==> config.mk <==
export PLATFORM = ihp-sg13g2
export DESIGN_NAME = prefix_addsub_pipe
export DESIGN_NICKNAME = d
export VERILOG_FILES = /design/src/rtl/prefix_addsub_pipe.sv
export SDC_FILE = /design/constraint.sdc
export NUM_CORES = 1
export LEC_CHECK = 0
export BUFFER_PORTS_ARGS = -buffer_cell sg13g2_buf_2
export CAP_MARGIN = 40
export CORE_MARGIN = 17
export CORE_UTILIZATION = 64
export CTS_CLUSTER_SIZE = 4
export DETAILED_ROUTE_END_ITERATION = 12
export PLACE_DENSITY = 0.87
export SLEW_MARGIN = 15
export SYNTH_ARGS = -nofsm -noshare
export SYNTH_HDL_FRONTEND = slang
export SYNTH_SLANG_ARGS = --single-unit
==> constraint.sdc <==
create_clock -name i_Clk -period 1.8 [get_ports i_Clk]
set_clock_uncertainty 0.1 [all_clocks]
set_input_delay 0 -clock i_Clk [delete_from_list [all_inputs] [get_ports i_Clk]]
set_output_delay 0 -clock i_Clk [all_outputs]
set_load 0.005 [all_outputs]
==> src/rtl/prefix_addsub_pipe.sv <==
// Pipelined Kogge-Stone adder/subtractor, one register rank per prefix level, valid/ready on both ends.
// Optional overflow/zero flags are built when PREFIX_ADDSUB_FLAGS_EN is defined.
module prefix_addsub_pipe #(
    parameter int WIDTH = 16
) (
    input  logic             i_Clk,
    input  logic             i_Rst_n,
    input  logic             i_Valid,
    output logic             o_Ready,
    input  logic [WIDTH-1:0] i_A,
    input  logic [WIDTH-1:0] i_B,
    input  logic             i_Sub,
    output logic             o_Valid,
    input  logic             i_Ready,
    output logic [WIDTH-1:0] o_Sum,
    output logic             o_Cout,
    output logic             o_Ovf,
    output logic             o_Zero
);

    localparam int LEVEL = $clog2(WIDTH);

    // One global advance: the whole pipe moves together or holds together.
    logic adv;
    assign adv     = ~o_Valid | i_Ready;
    assign o_Ready = adv;

    // Rank 0 is the p/g rank, rank k holds the result of prefix level k.
    logic [WIDTH-1:0] g_q    [LEVEL+1];
    logic [WIDTH-1:0] p_q    [LEVEL+1];
    logic [WIDTH-1:0] praw_q [LEVEL+1];
    logic [LEVEL:0]   cin_q;
    logic [LEVEL:0]   valid_q;

    logic [WIDTH-1:0] g_d    [LEVEL+1];
    logic [WIDTH-1:0] p_d    [LEVEL+1];
    logic [WIDTH-1:0] praw_d [LEVEL+1];
    logic [LEVEL:0]   cin_d;
    logic [LEVEL:0]   valid_d;
    logic [WIDTH-1:0] b_eff;
    logic [WIDTH-1:0] p_in;
    logic [WIDTH-1:0] g_in;

    always_comb begin
        // NOTE: combinational logic uses blocking '=' and assigns every output first, so no latch is inferred.
        b_eff = i_Sub ? ~i_B : i_B;
        p_in  = i_A ^ b_eff;
        g_in  = i_A & b_eff;
        g_in[0] = g_in[0] | (p_in[0] & i_Sub);

        g_d[0]     = g_in;
        p_d[0]     = p_in;
        praw_d[0]  = p_in;
        cin_d[0]   = i_Sub;
        valid_d[0] = i_Valid;

        for (int k = 1; k <= LEVEL; k++) begin
            g_d[k]     = g_q[k-1];
            p_d[k]     = p_q[k-1];
            praw_d[k]  = praw_q[k-1];
            cin_d[k]   = cin_q[k-1];
            valid_d[k] = valid_q[k-1];
            for (int j = 0; j < WIDTH; j++) begin
                if (j >= (1 << (k-1))) begin
                    g_d[k][j] = g_q[k-1][j] | (p_q[k-1][j] & g_q[k-1][j - (1 << (k-1))]);
                    p_d[k][j] = p_q[k-1][j] & p_q[k-1][j - (1 << (k-1))];
                end
            end
        end
    end

    // NOTE: datapath ranks carry no reset; only the valid bits need a known value, which keeps the arrays plain flops.
    always_ff @(posedge i_Clk) begin
        if (adv) begin
            g_q    <= g_d;
            p_q    <= p_d;
            praw_q <= praw_d;
            cin_q  <= cin_d;
        end
    end

    // NOTE: sequential state uses non-blocking '<=' so every rank samples the previous rank's old value.
    always_ff @(posedge i_Clk or negedge i_Rst_n) begin
        if (!i_Rst_n) begin
            valid_q <= '0;
        end else if (adv) begin
            valid_q <= valid_d;
        end
    end

    // Carry into bit i is the group generate of bits [i-1:0]; bit 0 takes the raw carry-in.
    logic [WIDTH-1:0] sum_d;
    logic             cout_d;
    assign sum_d  = praw_q[LEVEL] ^ {g_q[LEVEL][WIDTH-2:0], cin_q[LEVEL]};
    assign cout_d = g_q[LEVEL][WIDTH-1];

    always_ff @(posedge i_Clk or negedge i_Rst_n) begin
        if (!i_Rst_n) begin
            o_Valid <= 1'b0;
            o_Sum   <= '0;
            o_Cout  <= 1'b0;
        end else if (adv) begin
            o_Valid <= valid_q[LEVEL];
            o_Sum   <= valid_q[LEVEL] ? sum_d  : '0;
            o_Cout  <= valid_q[LEVEL] ? cout_d : 1'b0;
        end
    end

`ifdef PREFIX_ADDSUB_FLAGS_EN
    // Operand sign bits ride alongside the prefix ranks for the overflow test.
    logic [LEVEL:0] a_msb_q;
    logic [LEVEL:0] b_msb_q;
    logic [LEVEL:0] a_msb_d;
    logic [LEVEL:0] b_msb_d;
    logic           ovf_d;
    logic           zero_d;

    assign a_msb_d = {a_msb_q[LEVEL-1:0], i_A[WIDTH-1]};
    assign b_msb_d = {b_msb_q[LEVEL-1:0], b_eff[WIDTH-1]};
    assign ovf_d   = (a_msb_q[LEVEL] == b_msb_q[LEVEL]) & (sum_d[WIDTH-1] != a_msb_q[LEVEL]);
    assign zero_d  = ~|sum_d;

    always_ff @(posedge i_Clk) begin
        if (adv) begin
            a_msb_q <= a_msb_d;
            b_msb_q <= b_msb_d;
        end
    end

    always_ff @(posedge i_Clk or negedge i_Rst_n) begin
        if (!i_Rst_n) begin
            o_Ovf  <= 1'b0;
            o_Zero <= 1'b0;
        end else if (adv) begin
            o_Ovf  <= valid_q[LEVEL] ? ovf_d  : 1'b0;
            o_Zero <= valid_q[LEVEL] ? zero_d : 1'b0;
        end
    end
`else
    assign o_Ovf  = 1'b0;
    assign o_Zero = 1'b0;
`endif

endmodule
## Word-level counts from Yosys, hierarchy flattened

Cells that the tools add are included.

| word-level totals | value |
|---|---|
| register bits after elaboration | 236 |
| input bits | 37 |
| output and inout bits | 21 |
| logic and storage cells | 168 |

| cells by class | value |
|---|---|
| multiplexer cells | 3 |
| bitwise logic cells | 147 |

Operators by type and width:

| kind | count |
|---|---|
| $and 1x1->1 | 91 |
| $or 1x1->1 | 51 |
| $mux 16 | 2 |
| $xor 16x16->16 | 2 |
| $and 16x16->16 | 1 |
| $not 16->16 | 1 |
| $mux 1 | 1 |
| $not 1->1 | 1 |

## Depth between registers and ports, before layout

Gate-level depths: netlist of the first run.

| logic depth | value |
|---|---|
| word-level depth | 5 |
| gate-level depth with buffers | 7 |
| gate-level depth less buffers | 4 |

## Worst setup path after synthesis of the first run

No wires, ideal clock.

| timing | value |
|---|---|
| path kind | flip-flop to flip-flop |
| from | register o_Valid |
| to | register praw_q, in the netlist praw_d[34] |
| arrival | 694 ps |
| data required time | 1,578 ps |
| slack | 884 ps |
| stages on the path, launching flop included | 5 |
| path through | dfrbpq_1 -> nor2b_2 -> buf_8 -> buf_2 -> mux2_1 |

| between the ends | value |
|---|---|
| cells in the longest elaborated chain, start to end | 2 |

RTL lines:

| item | RTL line | RTL |
|---|---|---|
| from (decl) | 13 | `output logic o_Valid,` |
| from (signal assigned) | 103 | `o_Valid <= valid_q[LEVEL];` |
| $not 1->1 | 25 | `assign adv = ~o_Valid \| i_Ready;` |
| $or 1x1->1 | 25 |  |
| to (signal assigned) | 77 | `praw_q <= praw_d;` |
| to (decl) | 31 | `logic [WIDTH-1:0] praw_q [LEVEL+1];` |

Every way passes these cells.
A chain may end at the register's enable or synchronous reset.

## Worst setup path after layout of the first run

| timing | value |
|---|---|
| from | register o_Valid |
| to | register g_q[66] in the netlist's numbering |

| between the ends | value |
|---|---|
| cells in the longest elaborated chain, start to end | 2 |

RTL lines:

| item | RTL line | RTL |
|---|---|---|
| $not 1->1 | 25 |  |
| $or 1x1->1 | 25 |  |
| to (signal assigned) | 75 | `g_q <= g_d;` |
| to (decl) | 29 | `logic [WIDTH-1:0] g_q [LEVEL+1];` |

Every way passes these cells.

==> results of run 1 <==
final cells by class:
class / instances / area, um^2 / area share, %
Inverter: 51 / 290 / 1.30
Multi-Input combinational cell: 455 / 5050 / 22.6
Clock buffer: 65 / 2750 / 12.3
Clock inverter: 1 / 7.26 / 0.0325
Sequential cell: 222 / 10900 / 48.7
Tie cell: 201 / 1460 / 6.53
Timing Repair Buffer: 179 / 1910 / 8.53
state kept, by name, indices dropped and copies added, names as in the netlist, 3 cells and up:
register / cells
praw_d: 61
cin_q: 5
praw_q: 16
o_Sum: 16
g_q: 64
g_d: 15
p_q: 34
p_d: 3
valid_q: 5
power breakdown:
part           internal [mW]  switching, mW
clock                   4.84           1.92
combinational           1.47           1.53
sequential              9.53           1.19
total                   15.8           4.64
layer usage:
metal / GRT usage, % / wire length (um)
Metal4: 0.701 / 2040
Metal5: 0 / 1
Metal3: 16.1 / 13400
Metal2: 36.8 / 21100
metrics by stage:
step / setup slack (ns) / std cells / area, um^2 / utilization, % / total power [mW]
global route: 0.0334 / 1174 / 22300 / 87.0 / 21.1
floorplan: 0.884 / 971 / 18300 / - / 12.3
finish: 0.0937 / 1174 / 22300 / 87.0 / 20.5
global placement: 0.377 / 1050 / 18700 / 72.7 / 13.0
detailed placement: 0.321 / 1050 / 18700 / 72.7 / 13.2
CTS: 0.0664 / 1171 / 22300 / 86.9 / 20.1
synthesized netlist by cell type (all sizes together):
library cell | count | area [um^2]
inv | 51 | 290
nor2b | 2 | 21.8
dfrbpq | 222 | 10900
mux2 | 89 | 1610
nor2 | 15 | 109
nand2b | 1 | 9.07
xor2 | 16 | 232
tiehi | 1 | 7.26
nand2 | 68 | 497
buf | 42 | 579
o21ai | 117 | 1060
tielo | 1 | 7.26
a21oi | 65 | 590
xnor2 | 32 | 464
nand3 | 50 | 454
final timing paths:
path / to / cells past startpoint
max in group asynchronous: o_Sum[1] / 4
max: g_q[66] / 8
min in group i_Clk: valid_q[0] / 3
min reg2reg: o_Sum[15] / 2
max reg2reg: g_q[66] / 8
min: o_Sum[8] / 2
what timing repair did:
action / in CTS / in global routing
setup endpoints to repair: 0 / 6
endpoints found under the hold margin: 40 / 0
setup buffers: 0 / 3
resized for setup: 0 / 0
hold buffers: 55 / 0
kinds of logic after synthesis:
logic type	count (synthesis)	share of synthesized area [%]
AO/OA/AOI/OAI	182	9.82
XOR/XNOR	48	4.14
buffers and inverters	93	5.17
flip-flops	222	64.7
multiplexers	89	9.61
other	2	0.0863
AND/OR/NAND/NOR	136	6.49
==> run summary, run 1 <==
Power Density: 916 nW/um^2
Max Clock Freq: 0.586 GHz
R2R Setup Slk: 0.09 ns
Worst path bufs/invs: 5
TNS Setup: 0 ns
Final period demand of the worst path: 1.71 ns
Initial antenna violation count: 0
Sequential-to-total area share from yosys stat: 64.7%
First-pass GRT wire length: 55.9 mm
Die ar.: 38400 um^2
Clock latency on the worst-skew pair: 0.32 ns
Core Area: 25700 um^2
Wire per inst: 31.1 um
Yosys reg bits: 222
Clock tree buffer depth: 3
Slew Viols, Final: 0
DPL Wire Length: 19.7 mm
Row count: 42
Maxcap violations: 0
Least-Margin Pin Slew: 0.323 ns
Worst r2r src: o_Valid
Root buffer cell: buf_8
Startpoint Class: flip-flop
Final net count: 1212
Worst-path cell chain: nor2b_2 > inv_8 > buf_2 > buf_1 > buf_1 > nand3_1 > dlygate4sd3_1 > o21ai_1
Via Count: 7220
Max-fanout violation count: 0
Hold Fails Final Rpt: 0
Worst EP arrival: 1.79 ns
Drt pass-1 iters: 5
Initial drt markers: 539
Pin count of the biggest net entering global routing: 9
RSZ-0062 raised after global routing: false
Worst path slowest cell: dlygate4sd3_1
Vias in the first global route: 7252
Fin Hold WS: 0.145 ns
Tapcells: 0
CTS buffer count: 65
Layout filler cell count: 654
Die height: 196 um
Starting Density: 65.5%
Clock Sink Count: 222
CTS tree: built
Status: completed
Slew margin rel.: 87.1%
LEAKAGE: 447 nW
Crit path top cell by count: buf_1
Share of layout cells above drive strength 1: 10.7%
Vias per cell: 6.15
Hold WC Path Type: input port to asynchronous set/reset pin
ANT nets after route: 0
Total global routing overflow: 0
Critical Path Sink Type: flip-flop
Most frequent cells in the layout: dfrbpq_1, tiehi, o21ai_1
Area delta synth->final: 32.9%
Number of synthesis warnings: 1
WS Path Type: flip-flop to flip-flop
IO Pins: 58
Most common cell after layout, fill and taps aside: dfrbpq_1
Synthesized area: 16800 um^2
Syn_area_per_cell: 21.8 um^2
Slowest stage delay, CP: 0.41 ns
GP Congestion: 0.549
Crit. Startpoint: o_Valid
H-tree lvl count: 3
Gr usage total: 12.8%
Worst Path Required: 1.88 ns
Clock transition at path regs: 0.02 ns
Final period util: 94.8%
Final WL: 36.5 mm
Die Span X: 196 um
Drt drc: 0
Crit Path Max Fanout: 8
Delay-heaviest family, CP: buffers and inverters
Setup violation total in the final timing report: 0
Ant. Diodes: 0
Syn Inst Count: 772
Peak supply drop: 7.62 mV
Post-synth cell types: 21
IO Port Bufs: 55
No activity file was read; power rests on OpenSTA's default activity.
==> inputs of run 2 (changes only) <==
--- a/config.mk
+++ b/config.mk
@@ -8,10 +8,10 @@
 export BUFFER_PORTS_ARGS = -buffer_cell sg13g2_buf_2
 export CAP_MARGIN = 40
 export CORE_MARGIN = 17
-export CORE_UTILIZATION = 64
+export CORE_UTILIZATION = 50
 export CTS_CLUSTER_SIZE = 4
 export DETAILED_ROUTE_END_ITERATION = 12
-export PLACE_DENSITY = 0.87
+export PLACE_DENSITY = 0.74
 export SLEW_MARGIN = 15
 export SYNTH_ARGS = -nofsm -noshare
 export SYNTH_HDL_FRONTEND = slang
==> run summary, run 2 (synthesis results as in run 1) <==
Via Count: 6218 (-14%)
Most frequent cells in the layout: dfrbpq_1, tiehi, o21ai_1
R2R Setup Slk: 0.18 ns (+0.09 ns)
Vias per cell: 5.30 (-14%)
Power Density: 888 nW/um^2 (-3.1%)
Multi-input gate area: 5050 um^2 (unchanged)
Crit Path Max Fanout: 8 (unchanged)
Hold_sp: i_Valid
Metal2 WL: 14.9 mm (-29%)
Reg power frac: 53.2% (+0.9 points)
Post-CTS Setup Bufs: 0 (unchanged)
Clock tree buffer depth: 3 (unchanged)
Final period demand of the worst path: 1.62 ns (-0.0852 ns)
Vias in the first global route: 6640 (-8.4%)
R2r endpoint: g_q[69]
Worst EP arrival: 1.71 ns (-0.08 ns)
Gr usage total: 7.75% (-5.0 points)
Int Pwr: 15.8 mW (about the same)
Final WL: 27.1 mm (-26%)
Slew margin rel.: 91.2% (+4.1 points)
Status: completed
Worst Path Required: 1.89 ns (about the same)
Die ar.: 47200 um^2 (+23%)
Clock latency on the worst-skew pair: 0.32 ns (about the same)
Worst-path cell chain: nor2b_2 > inv_8 > buf_1 > buf_1 > buf_1 > nand3_1 > dlygate4sd3_1 > o21ai_1
Initial drt markers: 277 (-49%)
Root buffer cell: buf_8
Slew Viols, Final: 0 (unchanged)
Peak supply drop: 9.36 mV (+23%)
Drt pass-1 iters: 5 (unchanged)
Total design power: 19.9 mW (-3.0%)
TNS Setup: 0 ns (unchanged)
CP Depth: 8 (unchanged)
CTS tree: built
Max Clock Freq: 0.617 GHz (+5.3%)
Highest metal used: Metal4
Ant. Diodes: 0 (unchanged)
Critical Path Sink Type: flip-flop
Max reg flops: 64 (unchanged)
Area delta synth->final: 33.1%
Hold Fails Final Rpt: 0 (unchanged)
Startpoint Class: flip-flop
Die Span X: 217 um (+11%)
Total global routing overflow: 0 (unchanged)
ANT nets after route: 0 (unchanged)
Max-fanout violation count: 0 (unchanged)
Core Area: 33200 um^2 (+29%)
LEAKAGE: 871 nW (+95%)
Setup violation total in the final timing report: 0 (unchanged)
WS Path Type: flip-flop to flip-flop
Reg with most FFs: g_q
Clock Sink Count: 222 (unchanged)
Least-Margin Pin Slew: 0.221 ns (-0.102 ns)
Clock transition at path regs: 0.02 ns (about the same)
WL Metal4: 478 um (-77%)
Pin count of the biggest net entering global routing: 9 (unchanged)
IO Pins: 58 (unchanged)
Clock power share: 33.4% (+0.4 points)
Row count: 48 (+14%)
Worst path bufs/invs: 5 (unchanged)
DPL Wire Length: 18.9 mm (-4.0%)
Tapcells: 0 (unchanged)
Worst path slowest cell: dlygate4sd3_1
Most common cell after layout, fill and taps aside: dfrbpq_1
Final net count: 1212 (unchanged)
Slowest stage delay, CP: 0.40 ns (about the same)
IO Port Bufs: 55 (unchanged)
H-tree lvl count: 3 (unchanged)
Drt drc: 0 (unchanged)
GP Congestion: 0.539 (-1.8%)
Worst hold stages: 3
Maxcap violations: 0 (unchanged)
Share of layout cells above drive strength 1: 10.9% (+0.17 points)
RSZ-0062 raised after global routing: false
Initial antenna violation count: 0 (unchanged)
Hold WC Path Type: input port to flip-flop
Die height: 217 um (+11%)
Worst r2r src: o_Valid
Psw: 4.03 mW (-13%)
Comb power frac: 13.5% (-1.1 points)
Delay-heaviest family, CP: buffers and inverters
Starting Density: 50.7% (-15 points)
First-pass GRT wire length: 43.4 mm (-22%)
Switch share: 20.3% (-2.4 points)
Final period util: 90.1% (-4.7 points)
Crit path top cell by count: buf_1
Layout filler cell count: 1437 (+120%)
Worst r2r path cells: 8 (unchanged)
CTS buffer count: 65 (unchanged)
Routed wl Metal3: 11.7 mm (-13%)
Endpoint, Worst Hold: valid_q[0]
Wire per inst: 23.1 um (-26%)
Register area: 10900 um^2 (unchanged)
run 2: changes by cell type in the layout (fill, tap and decap cells not counted):
cell | previous run | this run
buf_2 | 56 | 59
buf_1 | 67 | 62
buf_4 | 1 | 0
dlygate4sd3_1 | 55 | 58
run 2: worst max-delay path by stage:
stage	start	endpoint	slack, ns
6_report	o_Valid	g_q[69]	0.18
5_1_grt	o_Valid	g_q[69]	0.08
4_1_cts	o_Valid	g_q[69]	0.21
3_5_place_dp	o_Valid	g_q[47]	0.41
3_3_place_gp	o_Valid	cin_q[0]	0.47
2_1_floorplan	o_Valid	praw_d[34]	0.88
run 2: final cells by class:
| class | instances | area share [%] |
|---|---|---|
| Clock buffer | 65 | 12.3 |
| Clock inverter | 1 | 0.0324 |
| Inverter | 51 | 1.30 |
| Multi-Input combinational cell | 455 | 22.6 |
| Sequential cell | 222 | 48.6 |
| Tie cell | 201 | 6.52 |
| Timing Repair Buffer | 179 | 8.64 |
run 2: timing repair:
| item | CTS | global route |
|---|---|---|
| hold buffers | 58 | 0 |
| gates resized for setup | 0 | 0 |
| hold endpoints to repair | 54 | 0 |
run 2: power by group through the flow:
stage	Clock (mW)	Sequential, mW	Combinational (mW)
after floorplan	0	10.2	2.11
after global placement	0	10.6	2.44
after detailed placement	0	10.6	2.52
after CTS	6.69	10.6	2.67
after global routing	6.90	10.8	3.00
final	6.63	10.6	2.68
run 2: metrics by stage:
step	instances	utilization [%]	cell area, um^2	setup WS (ns)	hold WS (ns)
after floorplan	971	-	18300	0.884	-0.00299
final	1174	67.4	22400	0.179	0.148
after global routing	1174	67.4	22400	0.0777	0.130
after global placement	1050	56.2	18700	0.465	0.0744
after detailed placement	1050	56.2	18700	0.408	0.0779
after CTS	1174	67.4	22400	0.212	0.122
run 2: per-layer routing:
layer,vias to the layer above,track usage (%)
Metal5,-,0
Metal4,0,0
Metal3,83,11.9
Metal2,2716,20.0
Metal1,3419,-
run 2: tightest hold or removal path, cell delays in order:
cell	delay, ns
dlygate4sd3_1	0.35
buf_2	0.07
mux2_1	0.08
==> inputs of run 3 (changes only) <==
--- a/config.mk
+++ b/config.mk
@@ -11,6 +11,7 @@
 export CORE_UTILIZATION = 50
 export CTS_CLUSTER_SIZE = 4
 export DETAILED_ROUTE_END_ITERATION = 12
+export MAX_ROUTING_LAYER = Metal4
 export PLACE_DENSITY = 0.74
 export SLEW_MARGIN = 15
 export SYNTH_ARGS = -nofsm -noshare
==> run summary, run 3 (synthesis results as in run 1) <==
Worst path slowest cell: dlygate4sd3_1
Dpl cell area: 18700 um^2 (unchanged)
Clock transition at path regs: 0.02 ns (about the same)
Delay-heaviest family, CP: buffers and inverters
Power Density: 888 nW/um^2 (about the same)
Root buffer cell: buf_8
Initial antenna violation count: 0 (unchanged)
IO Pins: 58 (unchanged)
Worst r2r path cells: 8 (unchanged)
Post-placement setup slack: 0.408 ns (unchanged)
Crit path top cell by count: buf_1
Slowest stage delay, CP: 0.40 ns (about the same)
RSZ-0062 raised after global routing: false
TNS Setup: 0 ns (unchanged)
Gr usage total: 10.7% (+3.0 points)
Ant. Diodes: 0 (unchanged)
GP Congestion: 0.674 (+25%)
Final core occ: 67.4% (unchanged)
R2r endpoint: g_q[69]
Wire per inst: 23.0 um (about the same)
R2R Setup Slk: 0.18 ns (about the same)
Peak supply drop: 9.36 mV (about the same)
Initial drt markers: 254 (-8.3%)
Clock latency on the worst-skew pair: 0.33 ns (about the same)
CTS buffer count: 65 (unchanged)
Final net count: 1212 (unchanged)
Post-CTS sizing: 0 (unchanged)
Row count: 48 (unchanged)
Area delta synth->final: 33.1% (unchanged)
Startpoint Class: flip-flop
Drt pass-1 iters: 4 (-1)
Die ar.: 47200 um^2 (unchanged)
Final period demand of the worst path: 1.62 ns (+0.00191 ns)
LEAKAGE: 871 nW (unchanged)
Final period util: 90.2% (+0.11 points)
DPL Wire Length: 18.9 mm (unchanged)
First-pass GRT wire length: 43.6 mm (+0.28%)
Clock Sink Count: 222 (unchanged)
Starting Density: 50.7% (unchanged)
Setup violation total in the final timing report: 0 (unchanged)
Total design power: 19.9 mW (about the same)
Total global routing overflow: 0 (unchanged)
Slew Viols, Final: 0 (unchanged)
Status: completed
Final WL: 27.0 mm (about the same)
Slew margin rel.: 91.2% (about the same)
Clock tree buffer depth: 3 (unchanged)
Worst r2r src: o_Valid
Tapcells: 0 (unchanged)
Share of layout cells above drive strength 1: 10.9% (unchanged)
Crit Path Max Fanout: 8 (unchanged)
Endpoint, Worst Hold: valid_q[0]
Worst Path Required: 1.89 ns (about the same)
Pin count of the biggest net entering global routing: 9 (unchanged)
Via Count: 6226 (+0.13%)
Hold_sp: i_Valid
Most common cell after layout, fill and taps aside: dfrbpq_1
Layout filler cell count: 1437 (unchanged)
Core Area: 33200 um^2 (unchanged)
Max Clock Freq: 0.616 GHz (-0.12%)
Drt drc: 0 (unchanged)
IO Port Bufs: 55 (unchanged)
ANT nets after route: 0 (unchanged)
Vias in the first global route: 6689 (+0.74%)
Worst EP arrival: 1.71 ns (about the same)
Maxcap violations: 0 (unchanged)
Die height: 217 um (unchanged)
CTS tree: built
Reg with most FFs: g_q
Hold_buf cts: 58 (unchanged)
Worst setup margin: 0.177 ns (-0.00191 ns)
Max reg flops: 64 (unchanged)
WS Path Type: flip-flop to flip-flop
Hold WC Path Type: input port to flip-flop
Hold Fails Final Rpt: 0 (unchanged)
Post-CTS Setup Bufs: 0 (unchanged)
Worst hold stages: 3 (unchanged)
Vias per cell: 5.30 (+0.13%)
H-tree lvl count: 3 (unchanged)
Worst-path cell chain: nor2b_2 > inv_8 > buf_1 > buf_1 > buf_1 > nand3_1 > dlygate4sd3_1 > o21ai_1
Worst path bufs/invs: 5 (unchanged)
Most frequent cells in the layout: dfrbpq_1, tiehi, o21ai_1
Die Span X: 217 um (unchanged)
Critical Path Sink Type: flip-flop
Max-fanout violation count: 0 (unchanged)
Finished Cell Area: 22400 um^2 (unchanged)
Least-Margin Pin Slew: 0.222 ns (+0.000237 ns)
[run 3: cell counts in the layout (fill, tap and decap cells not counted)]
Identical to the previous run, type by type.
[run 3: worst max-delay path by stage]
stage	start	end	slack, ns	cells after the start
global placement	o_Valid	cin_q[0]	0.47	5
detailed placement	o_Valid	g_q[47]	0.41	7
global route	o_Valid	g_q[69]	0.08	8
finish	o_Valid	g_q[69]	0.18	8
floorplan	o_Valid	praw_d[34]	0.88	4
CTS	o_Valid	g_q[69]	0.21	8
[run 3: cell type report]
class	instances	area [um^2]	share of cell area, %
flip-flops and latches	222	10900	48.6
multi-input cells	455	5050	22.6
clock buffers	65	2750	12.3
repair buffers	179	1930	8.64
tie cells	201	1460	6.52
inverters	51	290	1.30
clock inverters	1	7.26	0.0324
[run 3: routing by layer]
metal / routed length, um / part of all wire [%] / track usage (%)
Metal5: 0 / 0 / -
Metal4: 451 / 1.7 / 0
Metal2: 15000 / 55 / 20.0
Metal3: 11600 / 43 / 11.9
[run 3: where the power goes]
group | total [mW] | switching (mW) | internal (mW)
logic | 2.68 | 1.21 | 1.46
clock network | 6.63 | 1.79 | 4.84
registers | 10.6 | 1.03 | 9.53
total | 19.9 | 4.03 | 15.8
[run 3: per-stage QoR]
stage | hold WS [ns] | std cells
after floorplan | -0.00299 | 971
after global placement | 0.0744 | 1050
after detailed placement | 0.0779 | 1050
after CTS | 0.122 | 1174
after global routing | 0.130 | 1174
final | 0.146 | 1174
[run 3: worst register-to-register path, stage delays in order (launching register included)]
cell           delay, ns
dfrbpq_1            0.17
nor2b_2             0.13
inv_8               0.05
buf_1               0.16
buf_1               0.17
buf_1               0.16
nand3_1             0.11
dlygate4sd3_1       0.40
o21ai_1             0.04
